$ cat src/rtl/song_sequencer_if.sv
// song_sequencer_if
//   Bundles the song ROM read bus and the note-player bus of song_sequencer.
//   Parameters : SONG_W, IDX_W, NOTE_W, DUR_W (must match the sequencer's).
//   Signals    : rom_addr   - registered ROM address {song, note_index}
//                rom_dout   - ROM word {note, duration}, valid the cycle after
//                             rom_addr changes
//                note       - current note (0 = rest)
//                duration   - duration in beats of the current note
//                note_valid - note is sounding
//                new_note   - one-cycle pulse when note/duration load
//                song_done  - one-cycle pulse at end of song
//                busy       - sequencer is not idle
//   Modports   : master = sequencer side, slave = ROM / note player side.
interface song_sequencer_if #(
   parameter int SONG_W = 2,
   parameter int IDX_W  = 5,
   parameter int NOTE_W = 6,
   parameter int DUR_W  = 6
);
   logic [SONG_W+IDX_W-1:0] rom_addr;
   logic [NOTE_W+DUR_W-1:0] rom_dout;
   logic [NOTE_W-1:0]       note;
   logic [DUR_W-1:0]        duration;
   logic                    note_valid;
   logic                    new_note;
   logic                    song_done;
   logic                    busy;

   modport master (
      output rom_addr, note, duration, note_valid, new_note, song_done, busy,
      input  rom_dout
   );

   modport slave (
      input  rom_addr, note, duration, note_valid, new_note, song_done, busy,
      output rom_dout
   );
endinterface

$ cat src/rtl/song_sequencer.sv
// song_sequencer
//   Walks the song ROM at {song, note_index}, loads each {note, duration}
//   word and holds the note for `duration` counted beat ticks. Handles
//   play/pause, song change, end-of-song markers (duration 0) and wrap at
//   the last index of a song.
//   Ports : clk       - system clock
//           reset     - asynchronous, active-high reset
//           play      - level, 1 = playing, 0 = paused/stopped
//           song      - selected song
//           beat      - one-cycle beat tick
//           bus       - song_sequencer_if.master (ROM bus + note-player bus)
//           state_dbg - current FSM state encoding
//   Optional feature macro SONG_LOOP_EN: when defined, the end of a song
//   restarts the same song at index 0 directly from END (no IDLE visit);
//   otherwise END returns to IDLE.
//
//   Note-player protocol: there is no back-pressure. new_note pulses for
//   exactly one cycle on the cycle the new note/duration values appear;
//   note_valid is high on every cycle the note is actually sounding (PLAY
//   state with play=1) and the player must sound `note` whenever it is high.
module song_sequencer #(
   parameter int SONG_W = 2,
   parameter int IDX_W  = 5,
   parameter int NOTE_W = 6,
   parameter int DUR_W  = 6
) (
   input  logic               clk,
   input  logic               reset,
   input  logic               play,
   input  logic [SONG_W-1:0]  song,
   input  logic               beat,
   song_sequencer_if.master   bus,
   output logic [2:0]         state_dbg
);

   typedef enum logic [2:0] {
      S_IDLE  = 3'd0,
      S_FETCH = 3'd1,
      S_WAIT  = 3'd2,
      S_PLAY  = 3'd3,
      S_END   = 3'd4
   } state_t;

   state_t                  state, state_n;
   logic [IDX_W-1:0]        idx, idx_n;
   logic [SONG_W-1:0]       song_q, song_q_n;
   logic [DUR_W-1:0]        remaining, rem_n;
   logic [NOTE_W-1:0]       note_q, note_n;
   logic [DUR_W-1:0]        dur_q, dur_n;
   logic                    new_note_q, new_note_n;
   logic [SONG_W+IDX_W-1:0] rom_addr_q;
   logic [NOTE_W-1:0]       rom_note;
   logic [DUR_W-1:0]        rom_dur;
   logic                    song_chg;

   assign rom_note = bus.rom_dout[NOTE_W+DUR_W-1:DUR_W];
   assign rom_dur  = bus.rom_dout[DUR_W-1:0];
   assign song_chg = (song != song_q);

   always_comb begin
      state_n    = state;
      idx_n      = idx;
      song_q_n   = song_q;
      rem_n      = remaining;
      note_n     = note_q;
      dur_n      = dur_q;
      new_note_n = 1'b0;

      case (state)
         S_IDLE: begin
            if (play) begin
               song_q_n = song;
               idx_n    = '0;
               state_n  = S_FETCH;
            end
         end
         S_FETCH: begin
            state_n = S_WAIT;
         end
         S_WAIT: begin
            // A zero duration marks the end of the song.
            if (rom_dur == '0) begin
               state_n = S_END;
            end else begin
               note_n     = rom_note;
               dur_n      = rom_dur;
               rem_n      = rom_dur;
               new_note_n = 1'b1;
               state_n    = S_PLAY;
            end
         end
         S_PLAY: begin
            // Beats only count while playing; a paused note keeps its count.
            if (play && beat) begin
               if (remaining == DUR_W'(1)) begin
                  if (idx == '1) begin
                     state_n = S_END;
                  end else begin
                     idx_n   = idx + IDX_W'(1);
                     state_n = S_FETCH;
                  end
               end else begin
                  rem_n = remaining - DUR_W'(1);
               end
            end
         end
         S_END: begin
            idx_n = '0;
`ifdef SONG_LOOP_EN
            state_n = S_FETCH;
`else
            state_n = S_IDLE;
`endif
         end
         default: begin
            state_n = S_IDLE;
         end
      endcase

      // A new song selection overrides everything else outside IDLE and
      // restarts from its first entry without signalling song_done.
      if (state != S_IDLE && song_chg) begin
         state_n    = S_FETCH;
         idx_n      = '0;
         song_q_n   = song;
         rem_n      = remaining;
         note_n     = note_q;
         dur_n      = dur_q;
         new_note_n = 1'b0;
      end
   end

   always_ff @(posedge clk or posedge reset) begin
      if (reset) begin
         state      <= S_IDLE;
         idx        <= '0;
         song_q     <= '0;
         remaining  <= '0;
         note_q     <= '0;
         dur_q      <= '0;
         new_note_q <= 1'b0;
         rom_addr_q <= '0;
      end else begin
         state      <= state_n;
         idx        <= idx_n;
         song_q     <= song_q_n;
         remaining  <= rem_n;
         note_q     <= note_n;
         dur_q      <= dur_n;
         new_note_q <= new_note_n;
         // The address is registered on entry to FETCH so a synchronous
         // ROM presents the word during WAIT.
         if (state_n == S_FETCH) begin
            rom_addr_q <= {song_q_n, idx_n};
         end
      end
   end

   assign bus.rom_addr   = rom_addr_q;
   assign bus.note       = note_q;
   assign bus.duration   = dur_q;
   assign bus.new_note   = new_note_q;
   assign bus.note_valid = (state == S_PLAY) && play;
   assign bus.song_done  = (state == S_END);
   assign bus.busy       = (state != S_IDLE);
   assign state_dbg      = state;

endmodule

$ cat src/flat_wrapper.sv
// flat-port wrapper written by rule: the top's interface ports become plain ports
module song_sequencer_flat 
#(
   parameter int SONG_W = 2,
   parameter int IDX_W  = 5,
   parameter int NOTE_W = 6,
   parameter int DUR_W  = 6
)
  (clk, reset, play, song, beat, state_dbg, bus_rom_addr, bus_note, bus_duration, bus_note_valid, bus_new_note, bus_song_done, bus_busy, bus_rom_dout);
  song_sequencer_if #(.SONG_W(SONG_W), .IDX_W(IDX_W), .NOTE_W(NOTE_W), .DUR_W(DUR_W)) bus_i ();
  input  logic clk;
  input  logic reset;
  input  logic play;
  input  logic [SONG_W-1:0] song;
  input  logic beat;
  output logic [2:0] state_dbg;
  output wire logic [$bits(bus_i.rom_addr)-1:0] bus_rom_addr;
  output wire logic [$bits(bus_i.note)-1:0] bus_note;
  output wire logic [$bits(bus_i.duration)-1:0] bus_duration;
  output wire logic [$bits(bus_i.note_valid)-1:0] bus_note_valid;
  output wire logic [$bits(bus_i.new_note)-1:0] bus_new_note;
  output wire logic [$bits(bus_i.song_done)-1:0] bus_song_done;
  output wire logic [$bits(bus_i.busy)-1:0] bus_busy;
  input wire logic [$bits(bus_i.rom_dout)-1:0] bus_rom_dout;
  assign bus_rom_addr = bus_i.rom_addr;
  assign bus_note = bus_i.note;
  assign bus_duration = bus_i.duration;
  assign bus_note_valid = bus_i.note_valid;
  assign bus_new_note = bus_i.new_note;
  assign bus_song_done = bus_i.song_done;
  assign bus_busy = bus_i.busy;
  assign bus_i.rom_dout = bus_rom_dout;
  song_sequencer #(.SONG_W(SONG_W), .IDX_W(IDX_W), .NOTE_W(NOTE_W), .DUR_W(DUR_W)) u_core (.clk(clk), .reset(reset), .play(play), .song(song), .beat(beat), .bus(bus_i), .state_dbg(state_dbg));
endmodule
$ cat config.mk
export PLATFORM = ihp-sg13g2
export DESIGN_NAME = song_sequencer_flat
export DESIGN_NICKNAME = d
export VERILOG_FILES = /design/src/rtl/song_sequencer_if.sv /design/src/rtl/song_sequencer.sv /design/src/flat_wrapper.sv
export SDC_FILE = /design/constraint.sdc
export NUM_CORES = 1
export LEC_CHECK = 0
export BUFFER_PORTS_ARGS = -buffer_cell sg13g2_buf_2
export CAP_MARGIN = 20
export CORE_ASPECT_RATIO = 1.2
export CORE_MARGIN = 20
export CORE_UTILIZATION = 54
export DETAILED_ROUTE_END_ITERATION = 8
export PLACE_DENSITY = 0.78
export SLEW_MARGIN = 30
export SYNTH_ARGS = -nofsm -noshare
export SYNTH_HDL_FRONTEND = slang
export SYNTH_SLANG_ARGS = --single-unit
$ cat constraint.sdc
create_clock -name clk -period 1.45 [get_ports clk]
set_input_delay 0.3625 -clock clk [delete_from_list [all_inputs] [get_ports clk]]
set_output_delay 0.3625 -clock clk [all_outputs]
set_load 0.03 [all_outputs]
==> results of run 1 <==
==> cells in the mapped netlist (6+ instances only) <==
cell type / number
sg13g2_a21oi_1: 9
sg13g2_a22oi_1: 7
sg13g2_and2_1: 6
sg13g2_dfrbpq_1: 36
sg13g2_inv_1: 15
sg13g2_mux2_1: 20
sg13g2_nand2_1: 10
sg13g2_nand3_1: 13
sg13g2_nor2_1: 8
sg13g2_nor3_1: 6
sg13g2_o21ai_1: 9
==> report_power, final <==
group	switching (mW)	total, mW	internal, mW
combinational	0.595	1.03	0.439
sequential	0.157	1.91	1.76
clock	0.230	0.465	0.235
==> stage by stage <==
stage / instances / setup slack [ps] / TNS (ps) / cell area, sq um
finish: 256 / 92.4 / 0 / 4010
global route: 256 / 11.7 / 0 / 4010
CTS: 256 / 87.8 / 0 / 4010
detailed placement: 243 / -43.7 / -322 / 3860
global placement: 243 / 19.0 / 0 / 3860
floorplan: 184 / 56.6 / 0 / 3390
==> state kept, by name, indices dropped and copies added (netlist names) <==
register             count
u_core.song_q            2
u_core.bus.note          6
u_core.state_dbg         3
u_core.bus.duration      6
u_core.idx               5
u_core.bus.new_note      1
u_core.remaining         6
u_core.bus.rom_addr      7
==> kinds of logic after synthesis <==
logic type	count (synthesis)	synth area share (%)
multiplexers	20	10.7
AO/OA/AOI/OAI	32	9.85
buffers and inverters	24	6.21
XOR/XNOR	2	0.857
AND/OR/NAND/NOR	70	20.3
flip-flops	36	52.1
==> path summary, 6_finish.rpt <==
kind	endpoint	start	slack, ps	cells after the start
max in group asynchronous	u_core.remaining[2]	reset	650	3
min	u_core.bus.rom_addr[2]	u_core.bus.rom_addr[2]	320	1
min reg2reg	u_core.bus.rom_addr[2]	u_core.bus.rom_addr[2]	320	1
min in group asynchronous	u_core.bus.duration[3]	reset	500	2
max	bus_note_valid	u_core.state_dbg[1]	90	4
max reg2reg	u_core.bus.rom_addr[2]	u_core.state_dbg[1]	150	6
==> metal layers <==
layer | track usage, % | wire (um) | vias to the layer above
Metal1 | - | - | 825
Metal2 | 17.9 | 3640 | 706
Metal3 | 9.99 | 2760 | 25
Metal4 | 0 | 141 | 3
Metal5 | 0 | 10 | -
==> cell type report <==
cell class | instances | area (sq um)
Inverter | 15 | 81.6
Timing Repair Buffer | 68 | 602
Sequential cell | 36 | 1760
Clock inverter | 4 | 21.8
Clock buffer | 9 | 131
Multi-Input combinational cell | 124 | 1410
Fill cell | 311 | 1970
==> worst max-delay path: stages (launching register included) <==
cell	delay [ps]
sg13g2_dfrbpq_1	270
sg13g2_nor2b_2	160
sg13g2_and2_1	120
sg13g2_and2_1	100
sg13g2_buf_2	120
==> impl_summary.md, run 1 <==
Outcome
The run finished with clean final reports.

Synth
Counting distinct cell types in the post-synthesis netlist gives 32. The most used flip-flop cell after synthesis is sg13g2_dfrbpq_1. The share of synthesized area in the top cell type comes to 52.1%. The post-synthesis sequential element count is 36. The cell type with the largest total area after synthesis is sg13g2_dfrbpq_1. Yosys attributes the largest share of cell area to sg13g2_dfrbpq_1 52%, sg13g2_mux2_1 11%, sg13g2_nand3_1 3.5%.

The instance count of the mapped netlist is 184. The share of synthesized area occupied by flip-flops and latches is 52.1%. The mean area per synthesized cell is 18.4 sq um. Synthesis produced a netlist with a net count of 202.

The total standard cell area after synthesis is 3390 sq um. The yosys synthesis warning count is 1.

Finish
The library cell used most frequently in the layout, excluding fill and tap cells, is sg13g2_buf_2. Compared with the post-synthesis result, the final layout area differs by 18.5%. In the final layout, the share of cells above drive strength 1 is 25.4%. The final layout contains 272 nets. The share of the core filled with cells in the final layout is 67.0%. The number of antenna diodes is 0. Leaving out fill and tap cells, the most frequent cells in the layout are 47 x sg13g2_buf_2, 36 x sg13g2_dfrbpq_1, 20 x sg13g2_mux2_1.

CTS
In this run, CTS created clock tree buffers numbering 9. Once the clock tree was built, the setup fixing pass inserted 0 buffers. Counting along the longest clock path gives a buffer depth of 2. For this design, the sink count on the clock tree is 36.

The clock latency at the later pin of the worst-skew pair is 220 ps. After clock tree synthesis, the clock-pin slew on the worst setup and hold paths is 40 ps. The CTS tree is built. The number of H-tree levels is 3. In this run, post-CTS repair resized a total of 0 instances. Buffers inserted to repair hold after CTS numbered 0. The clock tree root buffer cell is sg13g2_buf_4.

Power and ir drop
IR analysis of the VDD net gives a maximum drop of 0.00673 V. The standby leakage power is 143 nW. The power per standard cell area is 850 nW/um^2. The post-layout total power is 3.41 mW.

Timing
The total of endpoints with negative setup slack in the final report is 0. The transition time at the pin with the least slew margin is 255 ps. Headroom to the max-slew limit came out at 89.8%. The number of max-slew violations in the final report is 0.

The upper clock frequency limit is 0.737 GHz. For the finished layout, the period the worst path requires is 1360 ps. The number of hold-slack violations in the final timing report is 0.

On the final layout, the worst hold slack is 317 ps. Clock skew on the completed layout was measured at 5.31 ps. Setup repair after global routing left no endpoint under its margin.

The max-fanout violation count is 0. The portion of the clock cycle consumed by the worst path in the final layout is 93.6%.

Worst setup path
The worst setup path category is flip-flop to primary output. The worst setup path is launched from a flip-flop. The critical path capture point type is a primary output. At the worst endpoint, the arrival time is 1000 ps.

STA puts the critical path data required time at 1090 ps. The worst-path maximum fanout is 7.

Floorplanning
In this run the horizontal extent of the chip is 112 um. Tap insertion was completed with 0 tapcells. The core region is 5990 sq um. The number of core rows is 22. The area of the die is 14200 sq um. The initial utilization of the core area, before any placement, comes to 56.6%. During I/O placement, the number of pins put on the boundary was 44. In this run the vertical extent of the chip is 127 um.

Global route
The number of global-route vias before repair is 1619. The maximum number of pins on one net before global-route repair is 9. Global routing finished with a remaining overflow of 0.

The number of antenna violations at the first check in global routing is 0. Across every metal layer, demand over resource in global routing totals 6.72%. The wire length of the first global-routing pass is 10.3 mm.

Placed design
Routability-driven placement finished with a final weighted congestion of 0.503. Once detailed placement completed, the half-perimeter wirelength came to 5.34 mm. The quantity of I/O buffers inserted on ports is 43.

Drt
The mean number of vias per cell is 6.09. The total DRC errors in the routed layout is 0. After detailed routing, the average wire length per cell comes to 25.6 um. Detailed routing inserted a total of 1559 vias.

The post-detailed-route count of antenna-violating nets is 0. The count of routing violations after the opening detailed-route iteration is 129. The first-pass iteration count of the detailed router is 4.

The aggregate routed wire length is 6.56 mm.

Worst hold path
In this run the worst hold path is classified as flip-flop to flip-flop.

Run
Across the run, the number of max-cap violations was 0.
Note: power is estimated with default switching activity, not from simulation.
==> inputs of run 2 (changes only) <==
--- a/config.mk
+++ b/config.mk
@@ -8,10 +8,10 @@
 export BUFFER_PORTS_ARGS = -buffer_cell sg13g2_buf_2
 export CAP_MARGIN = 20
 export CORE_ASPECT_RATIO = 1.2
-export CORE_MARGIN = 20
 export CORE_UTILIZATION = 54
 export DETAILED_ROUTE_END_ITERATION = 8
 export PLACE_DENSITY = 0.78
+export REMOVE_ABC_BUFFERS = 1
 export SLEW_MARGIN = 30
 export SYNTH_ARGS = -nofsm -noshare
 export SYNTH_HDL_FRONTEND = slang
==> run 2 against run 1 <==
  * Fmax grew 1.5%
  * First-iteration DRC count shrank 15%
  * Setup slack gained 20 ps
  * Count of clock-buffer cells in the layout is the same
  * Clock skew grew 2.0 ps
==> impl_summary.md, run 2 (synthesis results as in run 1) <==
Floorplanning
The area of the core region is 5990 sq um. The flow inserted 0 tap cells. In this run the core area contains 22 standard-cell rows.

The starting density of the core is 56.6%. The boundary pin count is 44. The die covers 13100 sq um. From left edge to right edge, the die measures 107 um. From bottom edge to top edge, the die measures 122 um.

Finish
0 antenna diodes ended up in the layout. Compared with the post-synthesis result, the final layout area differs by 19.1%. The register with the most flip-flops in the layout has 7 of them. At the end of the flow the core is filled with cells to 67.4%. Leaving out fill and tap cells, the most frequent cell in the layout is sg13g2_buf_2. The multi-input combinational cells in the finished layout cover a total of 1410 sq um. The number of nets in the final layout is 273. With fillers left out, the area of the finished cells amounts to 4030 sq um. The top cell types in the final layout, fill and taps aside, are 45 x sg13g2_buf_2, 36 x sg13g2_dfrbpq_1, 21 x sg13g2_buf_1. The register area is 1760 sq um.

The post-route netlist has 24.9% of its cells at a drive strength greater than 1. The number of fill cells in the layout is 310.

Drt
The mean number of vias per cell is 6.18. The post-detailed-route count of antenna-violating nets is 0. The number of vias after detailed routing is 1589. The total DRC errors in the routed layout is 0. The average routed wire per standard cell is 26.0 um. The count of routing violations after the opening detailed-route iteration is 110.

The first-pass iteration count of the detailed router is 4. The aggregate routed wire length is 6.68 mm. In the detailed route, the total length drawn on Metal3 is 2.84 mm.

The detailed-routed wire length on Metal4 is 146 um. The Metal2 wire length is 3.69 mm.

Worst hold path
The path type of the worst min-delay path is flip-flop to flip-flop. For hold timing, the worst endpoint is u_core.remaining[5]. Along the worst hold path, the cell count comes to 2. In this run the most critical hold path is launched from u_core.remaining[5].

Power and ir drop
VDD sags by at most 0.0146 V. Summed over all cells, the static leakage comes to 140 nW. The power per standard cell area is 846 nW/um^2.

Worst setup path
The worst setup path category is flip-flop to primary output. In this run the critical register-to-register path is launched from u_core.state_dbg[1]. STA classifies the critical path startpoint as a flip-flop. The worst path required time is 1090 ps. The worst register-to-register path has a depth of 7. The endpoint identified for the worst register-to-register timing path is u_core.bus.rom_addr[4].

Of all nets on the critical path, the largest fanout is 6. The reg-to-reg setup timing slack is 180 ps. The worst endpoint data arrival time is 980 ps.

STA classifies the critical path endpoint as a primary output.

Timing
Setup total negative slack on the finished layout was measured at 0 ps. The number of hold-slack violations in the final timing report was 0. The total of endpoints with negative setup slack in the final report is 0. For the pin with the worst max-slew slack, the measured transition is 288 ps. The number of max-slew violations in the final report is 0. The portion of the clock cycle consumed by the worst path in the final layout is 92.3%.

The minimum clock period is 1340 ps. Setup slack closes at 112 ps. Derived from the worst setup path, the maximum achievable clock frequency is 0.748 GHz. Clock skew on the completed layout was measured at 7.30 ps.

The max-fanout violation count is 0. The tightest hold path in the finished design has a slack of 309 ps. In this run the tightest slew margin relative to its limit is 88.5%. Setup repair after global routing left no endpoint under its margin.

CTS
The clock tree synthesis step divided the H-tree into 3 levels. The sink count of the clock tree is 36. The CTS tree is built.

The number of buffers inserted during clock tree synthesis is 9. The cts-stage hold buffer count is 0. The clock latency at the later pin of the worst-skew pair is 230 ps. Clock-pin slew was measured on the worst setup and hold paths at 40 ps. The maximum clock path buffer count is 2.

The clock tree root buffer cell is sg13g2_buf_4.

Placed design
Once placement finished, the instance area stood at 3880 sq um. The worst slack at placement is -32.7 ps. The quantity of I/O buffers inserted on ports is 43. The estimated wirelength of the detail-placed design is 5.41 mm. The placer congestion estimate is 0.494.

Global route
The wire length of the first global-routing pass is 10.6 mm. Entering global routing, the biggest net connects 9 pins. The number of antenna violations at the first check in global routing is 0. The number of global-route vias before repair is 1623. The total congestion overflow is 0. The global routing usage summed across all routing layers is 7.57%.

Run
The number of max-cap violations is 0.

Outcome
The run finished with clean final reports.
-- run 2: area by class of cell --
class / instances / share of cell area [%]
timing repair buffer: 69 / 15.4
inverter: 15 / 2.02
sequential: 36 / 43.7
multi-input combinational: 124 / 35.0
clock buffer: 9 / 3.24
clock inverter: 4 / 0.540
-- run 2: critical path: stages (launching register included) --
cell	delay, ps
sg13g2_dfrbpq_1	180
sg13g2_buf_1	140
sg13g2_nor2_1	110
sg13g2_buf_2	110
sg13g2_and2_1	90
sg13g2_buf_2	110
-- run 2: worst max-delay path by stage --
stage / startpoint / endpoint / slack (ps) / cells past startpoint
global placement: bus_rom_dout[0] / u_core.bus.rom_addr[2] / 30 / 8
floorplan: u_core.state_dbg[1] / u_core.bus.rom_addr[0] / -200 / 5
CTS: u_core.state_dbg[1] / bus_song_done / 90 / 5
global route: u_core.state_dbg[1] / bus_song_done / 10 / 5
detailed placement: bus_rom_dout[0] / u_core.bus.rom_addr[4] / -30 / 8
finish: u_core.state_dbg[1] / bus_song_done / 110 / 5
-- run 2: timing repair --
action                                  4_1_cts  5_1_grt
endpoints found under the setup margin        0        1
setup buffers                                 0        0
resized for setup                             0        1
-- run 2: power by group --
group	internal [mW]	switching (mW)
registers	1.76	0.138
clock network	0.235	0.229
logic	0.445	0.608
-- run 2: layer usage --
metal / share of wire, % / vias to the layer above / track usage, %
Metal4: 2.2 / 0 / 0
Metal3: 42 / 32 / 11.2
Metal5: 0 / - / 0
Metal1: - / 827 / -
Metal2: 55 / 730 / 20.1
-- run 2: through the flow --
stage,std cells,power (mW)
floorplan,175,2.56
global placement,244,2.94
detailed placement,244,2.97
CTS,257,3.43
global route,257,3.58
finish,257,3.41
==> inputs of run 3 (changes only) <==
--- a/config.mk
+++ b/config.mk
@@ -5,12 +5,16 @@
 export SDC_FILE = /design/constraint.sdc
 export NUM_CORES = 1
 export LEC_CHECK = 0
+export ABC_AREA = 1
+export ABC_CLOCK_PERIOD_IN_PS = 1450
 export BUFFER_PORTS_ARGS = -buffer_cell sg13g2_buf_2
 export CAP_MARGIN = 20
+export CELL_PAD_IN_SITES_DETAIL_PLACEMENT = 2
+export CELL_PAD_IN_SITES_GLOBAL_PLACEMENT = 2
 export CORE_ASPECT_RATIO = 1.2
-export CORE_UTILIZATION = 54
+export CORE_UTILIZATION = 34
 export DETAILED_ROUTE_END_ITERATION = 8
-export PLACE_DENSITY = 0.78
+export PLACE_DENSITY = 0.77
 export REMOVE_ABC_BUFFERS = 1
 export SLEW_MARGIN = 30
 export SYNTH_ARGS = -nofsm -noshare
==> run 3 against run 2 <==
  * Highest routed layer is now Metal5
  * Critical path type unchanged
  * Clock skew decreased by 0.73 ps
  * Global-route usage down 1.8 points
  * Hold slack worse by 12 ps
==> impl_summary.md, run 3 <==
Floorplanning
The number of tapcells is 0. The floorplan die width is 126 um. The number of core rows is 28. Pin placement for this block handled 44 I/O pins. The area of the core region is 9550 sq um.

The starting density of the core is 35.1%. The area of the die is 18100 sq um. The height of the die is 144 um.

Drt
The routed layout has 1600 vias. The aggregate routed wire length is 6.95 mm. The detailed router finished its first iteration with 55 violations.

The pre-antenna-repair detailed-routing pass consisted of 4 iterations. The detail route stage leaves a number of antenna-violating nets equal to 0. After detailed routing, the average wire length per cell comes to 23.8 um. The total DRC errors in the routed layout is 0. The mean number of vias per cell is 5.48.

Synth
The total standard cell area after synthesis is 3350 sq um. After synthesis, the cell types taking the most area are sg13g2_dfrbpq_1 53%, sg13g2_nand2_1 10%, sg13g2_o21ai_1 6.0%. In the synthesized netlist, the cells that appear most often are 47 x sg13g2_nand2_1, 36 x sg13g2_dfrbpq_1, 32 x sg13g2_inv_1, 22 x sg13g2_o21ai_1, 21 x sg13g2_nor2_1. The post-synthesis sequential element count is 36. The cell with the most instances after synthesis is sg13g2_nand2_1. The synthesized netlist contains 21 unique library cells. For this run, the number of Yosys warnings is 1.

The share of synthesized area in the top cell type comes to 52.7%. The share of synthesized area occupied by flip-flops and latches is 52.7%. Of all cell types, the one taking the most synthesized area is sg13g2_dfrbpq_1. The instance count of the mapped netlist is 222.

A synthesized cell averages 15.1 sq um. The primary flip-flop cell chosen by synthesis mapping is sg13g2_dfrbpq_1.

Timing
The number of hold-slack violations in the final timing report is 0. The upper clock frequency limit is 0.810 GHz. The portion of the clock cycle consumed by the worst path in the final layout is 85.2%.

Setup violations remaining at the end of the flow were counted as 0. The transition time at the pin with the least slew margin is 227 ps. Headroom to the max-slew limit came out at 90.9%. Subtracting the final worst setup slack from the clock period gives 1230 ps. The number of max-slew violations in the final report came to 0. On the final layout, the worst clock skew is 6.58 ps. Setup repair after global routing left no endpoint under its margin. The final worst-path setup slack is 215 ps. The max-fanout violation count is 0.

Hold timing on the final database bottoms out at a slack of 297 ps.

Global route
Global routing finished with a remaining overflow of 0. Entering global routing, the biggest net connects 9 pins. The number of antenna violations at the first check in global routing is 0. The number of global-route vias before repair is 1819. The wire length of the first global-routing pass is 11.3 mm. Global routing consumed, over all layers together, 5.79% of the routing resources.

CTS
The clock-pin slew reported for the worst setup and hold paths after clock tree synthesis is 50 ps. The number of buffers inserted by post-CTS setup repair is 0. The maximum clock path buffer count is 2.

The clock latency at the later pin of the worst-skew pair is 230 ps. The root buffer cell chosen for the clock tree is sg13g2_buf_4. TritonCTS created 9 clock buffers. After clock tree synthesis, the flow added hold-fix buffers numbering 0. TritonCTS built the clock tree. Once the clock tree was built, the resizer swapped 0 gates to a different size. The number of H-tree levels is 3. The tree built by TritonCTS fans out to 36 sinks.

Finish
From synthesis to final layout, the design area changed by 19.7%. The number of nets in the final layout is 308. The flip-flop count of the largest register after layout is 7.

The fraction of layout cells with a size suffix above 1 is 26.7%. The repair_antennas step left the layout with diodes totalling 0. In the layout the commonest cells are 49 x sg13g2_buf_2, 47 x sg13g2_nand2_1, 36 x sg13g2_inv_1, 36 x sg13g2_dfrbpq_1, 22 x sg13g2_o21ai_1. The most common cell after layout, fill and taps aside is sg13g2_buf_2. Once layout is done, the placed cells without fillers occupy 4010 sq um.

Run
The tool flagged a number of max-cap violations equal to 0.

Power and ir drop
The worst-case IR drop observed on VDD is 0.00954 V. For this design the ratio of total power to cell area is 886 nW/um^2. The standby leakage power is 353 nW.

Overall power consumption after layout is estimated at 3.55 mW.

Worst setup path
The startpoint kind of the worst setup timing path is a flip-flop. In this design, the stage delay of the slowest critical-path cell is 250 ps. The worst path required time is 1090 ps. STA classifies the critical path endpoint as a primary output. The worst endpoint data arrival time is 870 ps. The slowest stage of the critical path is the sg13g2_dfrbpq_1 cell. The worst setup path category is flip-flop to primary output. The worst-path maximum fanout is 5. Traced cell by cell, the critical path runs through nand2_2 > nor2_2 > inv_2 > nor2b_1 > buf_2.

Placed design
At the end of routability-driven placement, the weighted congestion stood at 0.465. The quantity of I/O buffers inserted on ports is 43. The estimated wirelength of the detail-placed design is 5.60 mm.

Summing all placed instances gives a cell area of 3860 sq um. Timing analysis after detailed placement gives a worst setup slack of 6.66 ps.

Outcome
The flow ran to the end, and the final reports show no timing, DRC or antenna violations.

Worst hold path
The path type of the worst min-delay path is flip-flop to flip-flop.
==> run 3: cell families after synthesis <==
kind of cell	count (synthesis)	synth area share [%]
and+or+nand+nor	102	25.0
buffers and inverters	39	7.53
DFF	36	52.7
AOI/OAI and AO/OA	34	9.21
muxes	8	4.33
xor gates and xnor gates	3	1.30
==> run 3: area by class of cell <==
| class | count | area, sq um |
|---|---|---|
| fillers | 672 | 5540 |
| flip-flops and latches | 36 | 1760 |
| multi-input cells | 147 | 1330 |
| repair buffers | 60 | 548 |
| inverters | 36 | 210 |
| clock buffers | 9 | 131 |
| clock inverters | 4 | 21.8 |
==> run 3: per-layer routing <==
metal	global-route usage, %	vias up	routed length, um
Metal5	0	-	7
Metal4	0	3	81
Metal3	8.78	15	2870
Metal2	15.3	712	3990
Metal1	-	870	-
==> run 3: where the power goes <==
| group | total [mW] | internal, mW | switching, mW |
|---|---|---|---|
| registers | 1.90 | 1.77 | 0.135 |
| clock network | 0.480 | 0.236 | 0.244 |
| logic | 1.16 | 0.425 | 0.740 |
==> run 3: stage by stage <==
| stage | setup TNS, ps | util, % | instances |
|---|---|---|---|
| after floorplan | -245 | - | 219 |
| after global placement | 0 | 40.4 | 279 |
| after detailed placement | 0 | 40.4 | 279 |
| after CTS | 0 | 42.0 | 292 |
| after global routing | 0 | 42.0 | 292 |
| final | 0 | 42.0 | 292 |
==> run 3: critical path: cells and delay by family, from the launching register on <==
family                 cells  cell delay (ps)
DFF                        1              250
and+or+nand+nor            3              220
buffers and inverters      2              180
==> run 3: path summary, 6_finish.rpt <==
kind,start,end,slack (ps),depth (start not counted)
max in group asynchronous,reset,u_core.bus.note[2],660,3
min in group asynchronous,reset,u_core.bus.rom_addr[0],530,2
max reg2reg,u_core.state_dbg[1],u_core.bus.note[5],220,8
min reg2reg,u_core.bus.rom_addr[4],u_core.bus.rom_addr[4],300,2
max,u_core.state_dbg[0],bus_note_valid,220,5
min,u_core.bus.rom_addr[4],u_core.bus.rom_addr[4],300,2
